[src/rtl/cache_mc_resp.sv]
// ============================================================================
// Module   : cache_mc_resp
// Purpose  : Cache line mover between the cache data SRAM and backing memory.
//            Accepts one command at a time from the cache controller and
//            either fills a line (memory -> cache way) or writes a line back
//            (lowest selected cache way -> memory), one word per memory
//            request, then pulses an acknowledge.
// Ports    : clk, reset (async, active-low)
//            phy_*  : command handshake (vld/rdy), command word, done pulse
//            mem_*  : backing memory request/grant, write data, read return
//            cl_*   : cache data SRAM address, per-way write enable (active
//                     low), write data, all-way read data (1-cycle latency)
// Revision : 1.0 - initial release
// ============================================================================
`default_nettype none

module cache_mc_resp #(
    parameter int ADDR_WIDTH       = 32,
    parameter int CLINE_SIZE_WORD  = 4,
    parameter int CLINE_ADDR_WIDTH = 7,
    parameter int CLINE_WORD_WIDTH = 32,
    parameter int NUM_WAYS         = 4
) (
    input  logic                                               clk,
    input  logic                                               reset,
    input  logic                                               phy_vld_i,
    output logic                                               phy_rdy_o,
    input  logic [ADDR_WIDTH+NUM_WAYS:0]                       phy_cmd_i,
    output logic                                               phy_ack_o,
    output logic                                               mem_req_o,
    input  logic                                               mem_gnt_i,
    output logic                                               mem_we_o,
    output logic [ADDR_WIDTH-1:0]                              mem_addr_o,
    output logic [CLINE_WORD_WIDTH-1:0]                        mem_wdat_o,
    input  logic                                               mem_rvld_i,
    input  logic [CLINE_WORD_WIDTH-1:0]                        mem_rdat_i,
    output logic [CLINE_ADDR_WIDTH+$clog2(CLINE_SIZE_WORD)-1:0] cl_addr_o,
    output logic [NUM_WAYS-1:0]                                cl_web_o,
    output logic [CLINE_WORD_WIDTH-1:0]                        cl_wdat_o,
    input  logic [CLINE_WORD_WIDTH*NUM_WAYS-1:0]               cl_rdat_i
);

    localparam int c_OFS = $clog2(CLINE_SIZE_WORD);
    localparam int c_W   = CLINE_WORD_WIDTH;
    localparam logic [c_OFS-1:0] c_LAST = c_OFS'(CLINE_SIZE_WORD - 1);

    typedef enum logic [2:0] {
        S_IDLE    = 3'd0,
        S_RD_REQ  = 3'd1,
        S_RD_WAIT = 3'd2,
        S_WB_RD   = 3'd3,
        S_WB_CAP  = 3'd4,
        S_WB_REQ  = 3'd5,
        S_ACK     = 3'd6
    } state_t;

    state_t                       r_state;
    logic                         r_op;
    logic [NUM_WAYS-1:0]          r_way;
    logic [ADDR_WIDTH-c_OFS-1:0]  r_line;    // command address without word offset
    logic [c_OFS-1:0]             r_cnt;     // word index within the line
    logic [c_W-1:0]               r_wb_data; // word captured from the SRAM for writeback

    logic                         w_fill_wr;
    logic                         w_last;
    logic [c_W-1:0]               w_cap_data;
    logic                         w_unused_lsb;

    // The word offset of the command address is replaced by the counter.
    assign w_unused_lsb = ^phy_cmd_i[c_OFS-1:0];

    assign w_last    = (r_cnt == c_LAST);
    // The SRAM write happens in the same cycle the memory returns data so
    // that it lands at the address of the word being filled, before the
    // counter advances.
    assign w_fill_wr = (r_state == S_RD_WAIT) && mem_rvld_i;

    // Lowest set way wins: scan from the top so lower indices overwrite.
    always_comb begin
        w_cap_data = '0;
        for (int k = NUM_WAYS - 1; k >= 0; k--) begin
            if (r_way[k]) begin
                w_cap_data = cl_rdat_i[k*c_W +: c_W];
            end
        end
    end

    always_ff @(posedge clk or negedge reset) begin
        if (!reset) begin
            r_state   <= S_IDLE;
            r_op      <= 1'b0;
            r_way     <= '0;
            r_line    <= '0;
            r_cnt     <= '0;
            r_wb_data <= '0;
        end else begin
            case (r_state)
                S_IDLE: begin
                    if (phy_vld_i) begin
                        r_op    <= phy_cmd_i[ADDR_WIDTH+NUM_WAYS];
                        r_way   <= phy_cmd_i[ADDR_WIDTH +: NUM_WAYS];
                        r_line  <= phy_cmd_i[ADDR_WIDTH-1:c_OFS];
                        r_cnt   <= '0;
                        r_state <= phy_cmd_i[ADDR_WIDTH+NUM_WAYS] ? S_WB_RD : S_RD_REQ;
                    end
                end
                S_RD_REQ: begin
                    if (mem_gnt_i) begin
                        r_state <= S_RD_WAIT;
                    end
                end
                S_RD_WAIT: begin
                    if (mem_rvld_i) begin
                        r_cnt   <= r_cnt + 1'b1;
                        r_state <= w_last ? S_ACK : S_RD_REQ;
                    end
                end
                S_WB_RD: begin
                    // Address is presented this cycle; data returns next cycle.
                    r_state <= S_WB_CAP;
                end
                S_WB_CAP: begin
                    r_wb_data <= w_cap_data;
                    r_state   <= S_WB_REQ;
                end
                S_WB_REQ: begin
                    if (mem_gnt_i) begin
                        r_cnt   <= r_cnt + 1'b1;
                        r_state <= w_last ? S_ACK : S_WB_RD;
                    end
                end
                S_ACK: begin
                    r_state <= S_IDLE;
                end
                default: begin
                    r_state <= S_IDLE;
                end
            endcase
        end
    end

    assign phy_rdy_o  = (r_state == S_IDLE);
    assign phy_ack_o  = (r_state == S_ACK);
    assign mem_req_o  = (r_state == S_RD_REQ) || (r_state == S_WB_REQ);
    assign mem_we_o   = (r_state == S_WB_REQ) && r_op;
    assign mem_addr_o = {r_line, r_cnt};
    assign mem_wdat_o = r_wb_data;
    assign cl_addr_o  = {r_line[CLINE_ADDR_WIDTH-1:0], r_cnt};
    assign cl_web_o   = w_fill_wr ? ~r_way : {NUM_WAYS{1'b1}};
    assign cl_wdat_o  = w_fill_wr ? mem_rdat_i : '0;

endmodule

`default_nettype wire
[config.mk]
export PLATFORM = asap7
export DESIGN_NAME = cache_mc_resp
export DESIGN_NICKNAME = d
export VERILOG_FILES = /design/src/rtl/cache_mc_resp.sv
export SDC_FILE = /design/constraint.sdc
export NUM_CORES = 1
export LEC_CHECK = 0
export BUFFER_PORTS_ARGS = -buffer_cell BUFx3_ASAP7_75t_R
export CELL_PAD_IN_SITES_DETAIL_PLACEMENT = 1
export CELL_PAD_IN_SITES_GLOBAL_PLACEMENT = 2
export CORE_UTILIZATION = 29
export CORNER = TC
export CTS_BUF_LIST = BUFx16f_ASAP7_75t_R
export CTS_CLUSTER_DIAMETER = 8
export CTS_CLUSTER_SIZE = 28
export DETAILED_ROUTE_END_ITERATION = 7
export PLACE_DENSITY = 0.87
export SLEW_MARGIN = 15
export SYNTH_ARGS = -nofsm -noshare
export SYNTH_HDL_FRONTEND = slang
export SYNTH_SLANG_ARGS = --single-unit
[constraint.sdc]
# times in ps, capacitances in fF
create_clock -name clk -period 590 [get_ports clk]
set_clock_uncertainty 10 [all_clocks]
set_input_delay 88.5 -clock clk [delete_from_list [all_inputs] [get_ports clk]]
set_output_delay 88.5 -clock clk [all_outputs]
set_load 3 [all_outputs]
[asap7_excerpts/config.mk]
# From asap7/config.mk (excerpt)
# The design's config.mk overrides what is set with ?=.
export DONT_USE_CELLS          = *x1p*_ASAP7* *xp*_ASAP7*
export DONT_USE_CELLS          += SDF* ICG*
export MIN_ROUTING_LAYER       ?= M2
export MIN_CLK_ROUTING_LAYER   ?= M4
export MAX_ROUTING_LAYER       ?= M7
[asap7_excerpts/tech.lef]
# From asap7/lef/asap7_tech_1x_201209.lef (excerpt)
LAYER M2
  TYPE ROUTING ;
  DIRECTION HORIZONTAL ;
  WIDTH 0.018 ;
  PITCH 0.045 0.036 ;
END M2
LAYER M3
  TYPE ROUTING ;
  DIRECTION VERTICAL ;
  PITCH 0.036 ;
  WIDTH 0.018 ;
END M3
LAYER M4
  TYPE ROUTING ;
  DIRECTION HORIZONTAL ;
  PITCH 0.048 ;
  WIDTH 0.024 ;
END M4
LAYER M5
  TYPE ROUTING ;
  DIRECTION VERTICAL ;
  PITCH 0.048 ;
  WIDTH 0.024 ;
END M5
LAYER M6
  TYPE ROUTING ;
  DIRECTION HORIZONTAL ;
  PITCH 0.064 ;
  WIDTH 0.032 ;
END M6
LAYER M7
  TYPE ROUTING ;
  DIRECTION VERTICAL ;
  PITCH 0.064 ;
  WIDTH 0.032 ;
  TYPE ROUTING ;
  DIRECTION VERTICAL ;
END M7
# From asap7/lef/asap7sc7p5t_28_R_1x_220121a.lef (excerpt)
SITE asap7sc7p5t
  CLASS CORE ;
  SIZE 0.054 BY 0.270 ;
END asap7sc7p5t
[asap7_excerpts/setRC.tcl]
# From asap7/setRC.tcl (excerpt)
# Resistance in kohm and capacitance in fF, per um of wire. Final timing uses extracted values instead.
set_layer_rc -layer M2 -resistance 4.62311E-02 -capacitance 1.84542E-01
set_layer_rc -layer M3 -resistance 3.63251E-02 -capacitance 1.53955E-01
set_layer_rc -layer M4 -resistance 2.03083E-02 -capacitance 1.89434E-01
set_layer_rc -layer M5 -resistance 1.93005E-02 -capacitance 1.71593E-01
set_layer_rc -layer M6 -resistance 1.18619E-02 -capacitance 1.76146E-01
set_layer_rc -layer M7 -resistance 1.25311E-02 -capacitance 1.47030E-01
set_wire_rc -signal -resistance 3.23151E-02 -capacitance 1.73323E-01
set_wire_rc -clock -resistance 5.13971E-02 -capacitance 1.44549E-01
[asap7_excerpts/cells.lib]
/* Parts of the Liberty data used for synthesis and timing (excerpt, values as in the source).
   Cells: for some kinds of gate, the type with the most instances after synthesis (run 1). It also
   covers part of the worst setup path after synthesis (run 1). Delay tables are given for some arcs
   of that path. The other tables are samples, cut to their first index points. Units and nominal
   conditions, the same in each file, are given once. Other cells, attributes and tables are
   omitted. */
/* asap7/lib/NLDM/asap7sc7p5t_INVBUF_RVT_TT_nldm_220122.lib.gz */
library (asap7sc7p5t_INVBUF_RVT_TT_nldm_211120) {
  delay_model : table_lookup;
  capacitive_load_unit (1,ff);
  leakage_power_unit : "1pW";
  time_unit : "1ps";
  voltage_unit : "1V";
  input_threshold_pct_fall : 50;
  input_threshold_pct_rise : 50;
  nom_temperature : 25;
  nom_voltage : 0.7;
  output_threshold_pct_fall : 50;
  output_threshold_pct_rise : 50;
  slew_lower_threshold_pct_fall : 10;
  slew_lower_threshold_pct_rise : 10;
  slew_upper_threshold_pct_fall : 90;
  slew_upper_threshold_pct_rise : 90;
  operating_conditions (PVT_0P7V_25C) {
    process : 1;
    temperature : 25;
    voltage : 0.7;
  }
  cell (INVx1_ASAP7_75t_R) {
    area : 0.04374;
    leakage_power () {
      value : 51.1588;
    }
    pin (Y) {
      direction : output;
      function : "!A";
      max_capacitance : 46.08;
    }
    pin (A) {
      direction : input;
      capacitance : 0.619928;
      rise_capacitance : 0.619928;
      fall_capacitance : 0.619647;
    }
  }
}
/* asap7/lib/NLDM/asap7sc7p5t_OA_RVT_TT_nldm_211120.lib.gz */
library (asap7sc7p5t_OA_RVT_TT_nldm_211120) {
  cell (OA21x2_ASAP7_75t_R) {
    area : 0.10206;
    leakage_power () {
      value : 177.822;
    }
    pin (Y) {
      direction : output;
      function : "(A1 * B) + (A2 * B)";
      max_capacitance : 92.16;
    }
    pin (A1) {
      direction : input;
      capacitance : 0.554684;
      rise_capacitance : 0.547145;
      fall_capacitance : 0.554684;
    }
    pin (A2) {
      direction : input;
      capacitance : 0.584891;
      rise_capacitance : 0.583924;
      fall_capacitance : 0.584891;
    }
    pin (B) {
      direction : input;
      capacitance : 0.572654;
      rise_capacitance : 0.572654;
      fall_capacitance : 0.565111;
    }
  }
}
/* asap7/lib/NLDM/asap7sc7p5t_SEQ_RVT_TT_nldm_220123.lib */
library (asap7sc7p5t_SEQ_RVT_TT_nldm_220123) {
  lu_table_template (delay_template_7x7) {
    variable_1 : input_net_transition;
    variable_2 : total_output_net_capacitance;
  }
  power_lut_template (passive_power_template_7x1) {
    variable_1 : input_transition_time;
  }
  cell (DFFASRHQNx1_ASAP7_75t_R) {
    area : 0.37908;
    leakage_power () {
      value : 288.555;
    }
    pin (QN) {
      direction : output;
      function : "IQN";
      max_capacitance : 46.08;
      timing () {
        related_pin : "CLK";
        timing_sense : non_unate;
        timing_type : rising_edge;
        cell_rise (delay_template_7x7) {
          index_1 ("5, 10, 20, 40, 80, 160, 320");
          index_2 ("0.72, 1.44, 2.88, 5.76, 11.52, 23.04, 46.08");
          values ( \
            "51.286, 56.4726, 65.0016, 79.1087, 103.387, 149.391, 240.437", \
            "53.0107, 58.1956, 66.7304, 80.8384, 105.117, 151.12, 242.151", \
            "56.3661, 61.5683, 70.0939, 84.197, 108.496, 154.343, 245.679", \
            "61.9452, 67.1315, 75.668, 89.7751, 114.05, 160.054, 251.087", \
            "69.8395, 75.034, 83.5705, 97.6775, 121.97, 167.944, 259.157", \
            "80.5917, 85.7686, 94.3048, 108.414, 132.658, 178.637, 269.669", \
            "94.6007, 99.7828, 108.309, 122.414, 146.703, 192.672, 283.54" \
          );
        }
      }
    }
    pin (CLK) {
      direction : input;
      capacitance : 0.462899;
      rise_capacitance : 0.462899;
      fall_capacitance : 0.461096;
      internal_power () {
        when : "(!D * !RESETN * !SETN * !QN)";
        rise_power (passive_power_template_7x1) {
          index_1 ("5, 10, 20");
          values ( \
            "0.267014, 0.264108, 0.259228" \
          );
        }
      }
    }
    pin (D) {
      direction : input;
      capacitance : 0.561679;
      rise_capacitance : 0.561679;
      fall_capacitance : 0.558755;
    }
    pin (RESETN) {
      direction : input;
      capacitance : 0.73979;
      rise_capacitance : 0.73979;
      fall_capacitance : 0.737324;
    }
    pin (SETN) {
      direction : input;
      capacitance : 1.07945;
      rise_capacitance : 1.07724;
      fall_capacitance : 1.07945;
    }
    ff (IQN,IQNN) {
      clear : "!SETN";
      clocked_on : "CLK";
      next_state : "!D";
      preset : "!RESETN";
    }
  }
}
/* asap7/lib/NLDM/asap7sc7p5t_SIMPLE_RVT_TT_nldm_211120.lib.gz */
library (asap7sc7p5t_SIMPLE_RVT_TT_nldm_211120) {
  lu_table_template (delay_template_7x7_x1) {
    variable_1 : input_net_transition;
    variable_2 : total_output_net_capacitance;
  }
  cell (AND4x1_ASAP7_75t_R) {
    area : 0.10206;
    pin (Y) {
      direction : output;
      function : "(A * B * C * D)";
      max_capacitance : 46.08;
      timing () {
        related_pin : "A";
        timing_sense : positive_unate;
        timing_type : combinational;
        cell_rise (delay_template_7x7_x1) {
          index_1 ("5, 10, 20, 40, 80, 160, 320");
          index_2 ("0.72, 1.44, 2.88, 5.76, 11.52, 23.04, 46.08");
          values ( \
            "26.4162, 30.5538, 37.5555, 49.8117, 72.9478, 118.481, 209.32", \
            "27.5484, 31.7214, 38.6715, 50.9295, 74.0567, 119.622, 210.427", \
            "30.1695, 34.3027, 41.2806, 53.5437, 76.6847, 122.23, 213.064", \
            "35.3455, 39.5415, 46.5247, 58.8428, 82.0134, 127.564, 218.403", \
            "42.5399, 46.7576, 53.8977, 66.5194, 89.9489, 135.52, 226.378", \
            "53.2209, 57.5079, 64.6794, 77.1649, 100.572, 146.763, 237.737", \
            "67.9885, 72.8673, 80.2046, 92.7084, 116.077, 162.231, 253.796" \
          );
        }
      }
    }
    pin (A) {
      direction : input;
      capacitance : 0.59462;
      rise_capacitance : 0.593463;
      fall_capacitance : 0.59462;
    }
    pin (B) {
      direction : input;
      capacitance : 0.552521;
      rise_capacitance : 0.552521;
      fall_capacitance : 0.541169;
    }
    pin (C) {
      direction : input;
      capacitance : 0.549304;
      rise_capacitance : 0.549304;
      fall_capacitance : 0.53609;
    }
    pin (D) {
      direction : input;
      capacitance : 0.567779;
      rise_capacitance : 0.567779;
      fall_capacitance : 0.554802;
    }
  }
}
After elaboration in Yosys (flattened, before gate mapping)
Index checks and enable logic that the tools add are counted.
W data, S select, Z words.
Word-level totals
  register bits after elaboration: 72
  input bits: 202
  output and inout port bits: 113
Operators by class
  $add $sub $neg: 1
  equality and inequality tests: 11
  muxes and demuxes: 18
  bitwise operators: 1
  reductions and logical operators: 8
Operators by type and width (number)
  $mux W32: 5
  $mux W3: 6
  $pmux W3 S6: 1
  $eq A3 B3 Y1 const B: 3
  $mux W2: 4
  $ne A2 B2 Y1 const B: 4
  $reduce_and A4 Y1: 2
  $eq A3 B2 Y1 const B: 2
  $pmux W2 S3: 1
  $mux W4: 1
  $not A4 Y4: 1
  $eq A3 B1 Y1 const B: 1
  $logic_not A3 Y1: 1
  $reduce_bool A3 Y1: 1
  $add A2 B1 Y2 const B: 1
  $eq A2 B2 Y1 const B: 1
  $logic_and A1 B1 Y1: 2
  $reduce_and A2 Y1: 1
  $logic_or A1 B1 Y1: 1

Logic depth before layout (Yosys ltp)
Gate-level depths: netlist (run 1).
  depth after elaboration: 4
  gate-level depth with buffers: 6
  depth with buffers taken out: 4

Worst setup path after synthesis (run 1)
Ideal clock, no wire load.
  path type: register -> output
  start point: register r_state[0]
  end point: output cl_wdat_o[22]
  arrival time: 210.0 ps
  data required time: 491.5 ps
  slack: 281.5 ps
  cell stages (with the launch flop): 5
  buffers on the path: 2
  cell sequence: DFFASRHQNx1 BUFx3 AND4x1 BUFx3 AND2x2
Between the ends
  word-level cells in the longest chain between the ends: 3
RTL lines
  start: declaration: line 57  | state_t r_state;
  start signal: assignment: line 104  | r_state <= phy_cmd_i[ADDR_WIDTH+NUM_WAYS] ? S_WB_RD : S_RD_REQ;
  start signal: assignment: line 115  | r_state <= w_last ? S_ACK : S_RD_REQ;
  start signal: assignment: line 129  | r_state <= w_last ? S_ACK : S_WB_RD;
  $eq A3 B2 Y1: line 76  | assign w_fill_wr = (r_state == S_RD_WAIT) && mem_rvld_i;
  $logic_and A1 B1 Y1: line 76
  $mux W32: line 150  | assign cl_wdat_o = w_fill_wr ? mem_rdat_i : '0;
  end: declaration: line 39  | output logic [CLINE_WORD_WIDTH-1:0] cl_wdat_o,
No other way between the ends.

Worst setup path in the final report (run 1)
  start point: register r_state[1]
  end point: output cl_wdat_o[11]
Same word-level chain as after synthesis.

Use of the excerpt's cells after synthesis (run 1)
Cells by type
  INVx1: number 133, area of all instances 5.817 um2
  DFFASRHQNx1: number 72, area of all instances 27.294 um2
  OA21x2: number 66, area of all instances 6.736 um2
  AND4x1: number 2, area of all instances 0.204 um2
  other types (25): number 325, area of all instances 33.024 um2
  all cells: number 598, area of all instances 73.075 um2

Cell delays on the worst setup path before layout (run 1)
Ideal clock, no wire load.
Start of the path
  path type: register -> output
  launch clock arrival: 0.0 ps
Arc by arc
  DFFASRHQNx1: arc CLK to QN, edge in and out rise to rise, input transition 0.0 ps, load capacitance 3.23 fF, cell delay 65.0 ps
  BUFx3: arc A to Y, edge in and out rise to rise, input transition 42.3 ps, load capacitance 6.64 fF, cell delay 33.9 ps
  AND4x1: arc A to Y, edge in and out rise to rise, input transition 24.2 ps, load capacitance 4.50 fF, cell delay 49.3 ps
  BUFx3: arc A to Y, edge in and out rise to rise, input transition 46.5 ps, load capacitance 5.72 fF, cell delay 33.4 ps
  AND2x2: arc B to Y, edge in and out rise to rise, input transition 21.7 ps, load capacitance 3.00 fF, cell delay 28.4 ps
End of the path
  arrival time: 210.0 ps
  data required time: 491.5 ps
  slack: 281.5 ps

==> impl_metrics.toml, run 1 <==
[route]
wl_m2_um = 874
wire_per_inst_um = 2.09
num_vias = 6531
wirelength_um = 2230
route.detailed.drc = 0
dr_wl_m3_um = 927
wl_m4_um = 244
final_antenna_net_count = 0
first_iter_violations = 136
post_drt_via_cell_ratio = 6.11
drt_first_pass_iters = 2

[floorplanning]
die_y_um = 17.9
std_cell_rows = 58
core_um2 = 248
io_pins = 315
initial_core_util = 0.295
dieArea_um2 = 319
die_w_um = 17.9

[placement]
io_buffer_count = 312
pre_cts_slack_ps = 167
placed_cells = 1051
place_congestion = 0.526
dpl.hpwl_um = 1720

[setup_path]
required_ps = 492
endpoint_kind = "output pin"
cp_cell_sequence = "INVx2 > AND4x1 > AND2x2 > BUFx3"
critPathMaxStageDelay_ps = 123
startpoint_type = "flip-flop"
cp.arrival_ps = 373
cpMaxStageDelayCell = "AND4x1"
crit_fanout = 35
critical_path_class = "flip-flop to output pin"

[cells_and_area]
diodes = 0
area_growth_pct = 46.6
final_nets = 1150
finish.utilization = 0.432
drive_above_1_share = 0.476
fin_cells = 1069

[yosys]
ys.flop_type = "DFFASRHQNx1"
yosysMostFrequentCell = "INVx1"
synth_comb_area_leader = "compound AO/OA/AOI/OAI gates"
synthSimpleGateAreaFrac = 0.158
ys_top_cells_by_count = "133 x INVx1, 72 x DFFASRHQNx1, 66 x OA21x2"
async_reset_ff_frac = 1.00
ys_top_cells_by_area = "DFFASRHQNx1 37%, OAI21x1 10%, OA21x2 9.2%"
synth_xor_xnor_area_share = 0
synthesis.area_um2 = 73.1
synth_cell_types = 29
synth_warnings = 1
syn_avg_cell_area_um2 = 0.122
yosys.area_share.adder = 0
syn-instance-count = 598
synth_compound_area_frac = 0.319
ys_seq_area_frac = 0.374
yosysTopAreaCellShare = 0.374
synth_seq_cells = 72
yosys.area.top_type = "DFFASRHQNx1"

[global_route]
grt_use_total = 0.0831
grt_max_degree = 73
grt-ovfl-total = 0
grt_first_pass_wirelength_um = 3410
grt_pass1_vias = 6489

[clocking]
clock_latency_ps = 48
cts_root_buf = "BUFx16f"
postCtsHoldBufs = 0
clockBufferDepth = 2
cts.clk_slew.worst_paths_ps = 12
cts_tree = "built"
numCtsBuffers = 9
clock_sinks = 72
htreeDepth = 3
ctsResizeCount = 0
post-cts-setup-buffer-count = 0

[flow_run]
drv_cap = 0

[sta]
max_freq_mhz = 2120
layout_setup_ws_ps = 118
slew_viol_final = 0
rsz0062_at_grt = "false"
final_hold_viol_count = 0
worst_pin_slew_ps = 228
hold_slack_ps = 46.4
setup_violations = 0
fin_setup_tns_ps = 0
fin_crit_sh = 0.800
relSlewSlack = 0.288
period_needed_ps = 472

[min_path]
hold_path_class = "flip-flop to flip-flop"

[pwr]
swShare = 0.426
power.density_mw_per_mm2 = 11300
p_switching_mw = 0.518
power.clock.fraction = 0.156
p_seq_frac = 0.265
power_frac_comb = 0.579
p_int_mw = 0.696
irDropWorstVdd_mv = 3.88
leakage_nw = 90.5

[run_status]
run_status = "complete, no violations"
==> power by group through the flow <==
stage / Sequential [mW] / Combinational (mW) / Clock [mW]
3_5_place_dp: 0.325 / 0.709 / 0
4_1_cts: 0.323 / 0.711 / 0.193
2_1_floorplan: 0.298 / 0.561 / 0
3_3_place_gp: 0.324 / 0.707 / 0
5_1_grt: 0.328 / 0.740 / 0.198
6_report: 0.322 / 0.703 / 0.189
==> worst max-delay path: cells and delay by family, from the launching register on <==
kind,cells,cell delay [ps]
buf+inv,2,58
flops,1,90
simple gates,2,169
==> cells by family after synthesis <==
logic type | count (synthesis)
buffers and inverters | 187
other | 1
AO/OA/AOI/OAI | 209
AND/OR/NAND/NOR | 129
flip-flops | 72
==> placed cells by master (no fill, tap or decap), types with 36 or more instances in the layout <==
cell type and count:
INVx1 133, TIEHIx1 72, NOR2x1 37, DFFASRHQNx1 72
OA21x2 66, AND3x1 37, AND2x2 36, BUFx3 318
AO21x1 37, OAI21x1 64
==> layer usage <==
| metal | track usage | part of all wire | up-vias |
|---|---|---|---|
| M1 | - | - | 2535 |
| M2 | 0.186 | 0.39 | 3376 |
| M3 | 0.144 | 0.42 | 427 |
| M4 | 0.0437 | 0.11 | 193 |
| M5 | 0.0405 | 0.083 | 0 |
| M6 | 0 | 0 | 0 |
| M7 | 0 | 0 | - |
==> sequential cells by signal, summed over array words and instances, names as in the netlist <==
signal and cells:
mem_wdat_o 32, r_cnt 2, r_line 30, r_op 1, r_state 3, r_way 4
==> cell type report <==
class                   instances  area (um2)
fillers                      1688         141
multi-input cells             338        34.9
repair buffers                321        28.3
flip-flops and latches         72        27.3
inverters                     134        5.88
well taps                     116        3.38
tie cells                      72        3.15
clock buffers                   9        2.89
clock inverters                 7        1.40
==> per-stage QoR <==
step                total power, mW  cell area (um2)
finish                         1.21              107
global route                   1.27              107
CTS                            1.23              107
detailed placement             1.03              103
global placement               1.03              103
floorplan                     0.859             76.2
==> final timing paths <==
check	from	endpoint	slack [ps]	cells after the start
setup / recovery	r_state[1]	cl_wdat_o[11]	118	4
hold / removal	mem_wdat_o[10]	mem_wdat_o[10]	46	1
setup reg to reg	r_way[1]	mem_wdat_o[29]	232	4
hold reg to reg	mem_wdat_o[10]	mem_wdat_o[10]	46	1
max in group asynchronous	reset	r_line[24]	448	1
min in group asynchronous	reset	mem_wdat_o[2]	69	1
No activity file was read; power rests on OpenSTA's default activity.
==> run 2: changes to the inputs <==
Settings changed: CORE_UTILIZATION 29 to 24, PLACE_DENSITY 0.87 to 0.77.
Clock period 590 ps to 404 ps, I/O delays scaled along.
==> run 2 against run 1 <==
Effect of this change: sequential share of layout area about the same; total power increased by 46%; highest routed layer unchanged; largest cell class unchanged; largest power group unchanged; sequential cell count unchanged; clock power increased by 40%; critical path depth increased by 1; first-iteration DRC count unchanged; core utilization decreased by 7.6 points; worst hold slack got worse by 27 ps; via count increased by 0.72%; cell count increased by 1.5%; sequential power increased by 36%.
==> impl_metrics.toml, run 2 (synthesized netlist as in run 1, its figures left out) <==
[setup_path]
r2r-start = "r_state[1]"
worst_r2r_endpoint = "mem_wdat_o[30]"
cp.arrival_ps = 290
critPathLaunch = "r_state[0]"
critical_path_class = "flip-flop to output pin"
startpoint_type = "flip-flop"
ff2ff_path_depth = 6
required_ps = 333
r2r_slack_ps = 104
endpoint_kind = "output pin"
setup.worst_path.end = "cl_wdat_o[26]"
crit_fanout = 35

[cells_and_area]
drive_above_1_share = 0.478
area_growth_pct = 46.7
finish.utilization = 0.357
fillers = 1914
diodes = 0
largest_reg_flops = 32
layout_commonest_cell = "BUFx3"
final_cell_mix = "320 x BUFx3, 134 x INVx1, 72 x DFFASRHQNx1, 72 x TIEHIx1, 66 x OA21x2"
final_nets = 1154

[pwr]
p_int_mw = 1.02
p_switching_mw = 0.755
swShare = 0.425
power.clock.fraction = 0.149
irDropWorstVdd_mv = 3.52
power_frac_comb = 0.605
power.density_mw_per_mm2 = 16600
leakage_nw = 90.9
p_seq_frac = 0.247

[clocking]
clock_latency_ps = 48
ctsResizeCount = 0
clock_sinks = 72
cts.clk_slew.worst_paths_ps = 12
clockBufferDepth = 2
numCtsBuffers = 9
htreeDepth = 3
postCtsHoldBufs = 0
cts_root_buf = "BUFx16f"
cts_tree = "built"
post-cts-setup-buffer-count = 0

[floorplanning]
die_w_um = 19.4
core_um2 = 300
initial_core_util = 0.243
dieArea_um2 = 378
die_y_um = 19.4
std_cell_rows = 64
io_pins = 315

[route]
wire_per_inst_um = 2.19
wl_m4_um = 307
first_iter_violations = 136
wl_m2_um = 943
drt_first_pass_iters = 2
final_antenna_net_count = 0
route.detailed.drc = 0
post_drt_via_cell_ratio = 6.06
num_vias = 6578
dr_wl_m3_um = 911
wirelength_um = 2380
highest_layer = "M5"

[sta]
final_hold_viol_count = 0
fin_crit_sh = 0.892
rsz0062_at_grt = "false"
relSlewSlack = 0.305
worst_pin_slew_ps = 222
period_needed_ps = 360
max_freq_mhz = 2780
setup_violations = 0
slew_viol_final = 0
fin_setup_tns_ps = 0

[global_route]
grt-ovfl-total = 0
grt_max_degree = 71
grt_use_total = 0.0759
grt_first_pass_wirelength_um = 3640
grt_pass1_vias = 6499

[placement]
place_congestion = 0.570
io_buffer_count = 312
dpl.hpwl_um = 1840

[run_status]
run_status = "complete, no violations"

[min_path]
hold_path_class = "primary input to asynchronous set/reset pin"

[flow_run]
drv_cap = 0
-- run 2: cell count changes in the layout (fill, tap and decap cells not counted), sizes merged --
cell     change
BUF          +4
CKINVDC      -3
INV          +3
-- run 2: power by group through the flow --
stage / Combinational (mW) / Clock [mW] / Sequential, mW
floorplan: 0.819 / 0 / 0.435
global placement: 1.08 / 0 / 0.442
detailed placement: 1.08 / 0 / 0.443
CTS: 1.08 / 0.270 / 0.440
global route: 1.13 / 0.277 / 0.446
finish: 1.08 / 0.264 / 0.439
-- run 2: through the flow --
stage / cell area (um2) / worst slack (ps) / hold slack [ps] / power [mW] / cells
6_report: 107 / 43.7 / 19.2 / 1.78 / 1085
5_1_grt: 107 / 34.2 / 18.4 / 1.86 / 1085
4_1_cts: 107 / 44.9 / 18.5 / 1.79 / 1085
3_5_place_dp: 104 / 102 / 47.1 / 1.52 / 1069
3_3_place_gp: 104 / 101 / 46.4 / 1.52 / 1069
2_1_floorplan: 76.2 / 123 / 29.4 / 1.25 / 669
-- run 2: final cells by class --
| cell class | instances | area, um2 | area share |
|---|---|---|---|
| multi-input cells | 338 | 34.9 | 0.325 |
| repair buffers | 325 | 28.8 | 0.268 |
| flip-flops and latches | 72 | 27.3 | 0.255 |
| inverters | 134 | 5.88 | 0.0548 |
| well taps | 128 | 3.73 | 0.0348 |
| tie cells | 72 | 3.15 | 0.0294 |
| clock buffers | 9 | 2.89 | 0.0269 |
| clock inverters | 7 | 0.583 | 0.00544 |
-- run 2: layer usage --
layer  vias up  GRT usage
M5           0     0.0411
M7           -          0
M2        3384      0.168
M3         460      0.123
M6           0          0
M4         191     0.0471
M1        2543          -
-- run 2: how the worst min path moves through the flow --
stage / startpoint / to / slack, ps
floorplan: reset / mem_wdat_o[0] / 29
global placement: mem_wdat_o[18] / mem_wdat_o[18] / 46
detailed placement: mem_wdat_o[4] / mem_wdat_o[4] / 47
CTS: phy_cmd_i[7] / r_line[5] / 19
global route: phy_cmd_i[23] / r_line[21] / 18
finish: reset / r_cnt[1] / 19
-- run 2: worst max-delay path, cell delays in order (launching register included) --
cell	delay (ps)
DFFASRHQNx1	62
BUFx3	35
AND4x1	34
BUFx3	43
AND2x2	35
BUFx3	21
==> run 3: changes to the inputs <==
Settings changed: CORE_ASPECT_RATIO set to 1.4.
==> run 3 against run 2 <==
Effect of this change: worst setup slack gained 9.5 ps; via count rose by 0.27%; core utilization increased by 0.15 points; sequential share of layout area down 0.18 points; register-to-register slack improved by 4 ps; total power fell by 0.32%; die area increased by 0.26%; combinational power about the same; critical path type unchanged; critical path depth unchanged.
==> impl_metrics.toml, run 3 (synthesized netlist as in run 1, its figures left out) <==
[run_status]
run_status = "complete, no violations"

[global_route]
grt_max_degree = 71
grtUsagem3 = 0.138
grt_use_total = 0.0748
top_usage_layer = "M2"
grt_pass1_vias = 6622
groute.layer.m4.usage = 0.0322
grt-ovfl-total = 0
grt_first_pass_wirelength_um = 3530
m2_usage = 0.147

[sta]
rsz0062_at_grt = "false"
layout_setup_ws_ps = 53.3
fin_setup_tns_ps = 0
final_hold_viol_count = 0
worst_pin_slew_ps = 164
max_freq_mhz = 2850
fin_crit_sh = 0.868
setup_violations = 0
relSlewSlack = 0.489
slew_viol_final = 0
hold_slack_ps = 7.72
period_needed_ps = 351

[clocking]
clockBufferDepth = 2
ctsResizeCount = 0
numCtsBuffers = 9
cts.clk_slew.worst_paths_ps = 12
cts_tree = "built"
clock_latency_ps = 49
clock_sinks = 72
htreeDepth = 3
post-cts-setup-buffer-count = 0
postCtsHoldBufs = 0
cts_root_buf = "BUFx16f"

[pwr]
leakage_nw = 90.9
power_frac_comb = 0.598
power.density_mw_per_mm2 = 16400
irDropWorstVdd_mv = 3.87
swShare = 0.427
power.clock.fraction = 0.148
p_switching_mw = 0.757
p_int_mw = 1.02
p_seq_frac = 0.254

[setup_path]
cp.arrival_ps = 280
critical_path_class = "flip-flop to output pin"
critPathLaunch = "r_state[1]"
crit_fanout = 35
r2r_slack_ps = 109
required_ps = 333
startpoint_type = "flip-flop"
endpoint_kind = "output pin"
r2r-start = "r_state[0]"

[cells_and_area]
drive_above_1_share = 0.479
fillers = 1925
final_nets = 1155
layout_commonest_cell = "BUFx3"
area_growth_pct = 47.7
seqCellArea_um2 = 27.3
diodes = 0
multi_input_area_um2 = 34.9
final_cell_mix = "320 x BUFx3, 133 x INVx1, 72 x DFFASRHQNx1, 72 x TIEHIx1, 66 x OA21x2"
largest_reg_flops = 32

[route]
wirelength_um = 2390
wl_m4_um = 225
dr_wl_m3_um = 1030
wl_m2_um = 840
route.detailed.drc = 0
final_antenna_net_count = 0
wire_per_inst_um = 2.15
first_iter_violations = 119
post_drt_via_cell_ratio = 5.94
drt_first_pass_iters = 4
num_vias = 6596

[floorplanning]
die_w_um = 16.7
initial_core_util = 0.242
io_pins = 315
core_um2 = 301
die_y_um = 22.6
dieArea_um2 = 379
std_cell_rows = 76

[placement]
io_buffer_count = 312
place_congestion = 0.537
pre_cts_slack_ps = 105
dpl.hpwl_um = 1880

[min_path]
hold_path_class = "primary input to asynchronous set/reset pin"

[flow_run]
drv_cap = 0
run 3: stage by stage:
stage	cells	instance area (um2)	util	power, mW
final	1110	108	0.358	1.77
after global routing	1110	108	0.358	1.85
after CTS	1110	108	0.358	1.80
after detailed placement	1094	105	0.347	1.53
after global placement	1094	105	0.347	1.52
after floorplan	669	76.2	-	1.25
run 3: final timing paths:
path,cells after the start,endpoint
min in group clk,2,r_line[13]
max reg2reg,5,r_line[27]
min,1,mem_wdat_o[12]
max in group asynchronous,2,r_line[15]
min reg2reg,1,mem_wdat_o[6]
max,5,cl_wdat_o[27]
run 3: worst max-delay path, stage by stage (launching register included):
cell,delay [ps]
DFFASRHQNx1,63
INVx2,25
AND4x1,34
BUFx3,43
AND2x2,34
BUFx3,20
run 3: routing by layer:
metal | vias up | part of all wire
M1 | 2545 | -
M2 | 3428 | 0.35
M3 | 419 | 0.43
M4 | 204 | 0.094
M5 | 0 | 0.12
M6 | 0 | 0
M7 | - | 0
run 3: layout make-up:
type | count | share of cell area
tie cells | 72 | 0.0292
repair buffers | 326 | 0.267
multi-input cells | 338 | 0.323
inverters | 134 | 0.0544
clock buffers | 9 | 0.0267
flip-flops and latches | 72 | 0.253
well taps | 152 | 0.0411
clock inverters | 7 | 0.00527
run 3: power by group through the flow:
stage               combinational, mW  clock [mW]  sequential, mW
floorplan                       0.819           0           0.435
global placement                 1.07           0           0.453
detailed placement               1.07           0           0.455
CTS                              1.08       0.269           0.452
global route                     1.12       0.276           0.458
finish                           1.06       0.263           0.450
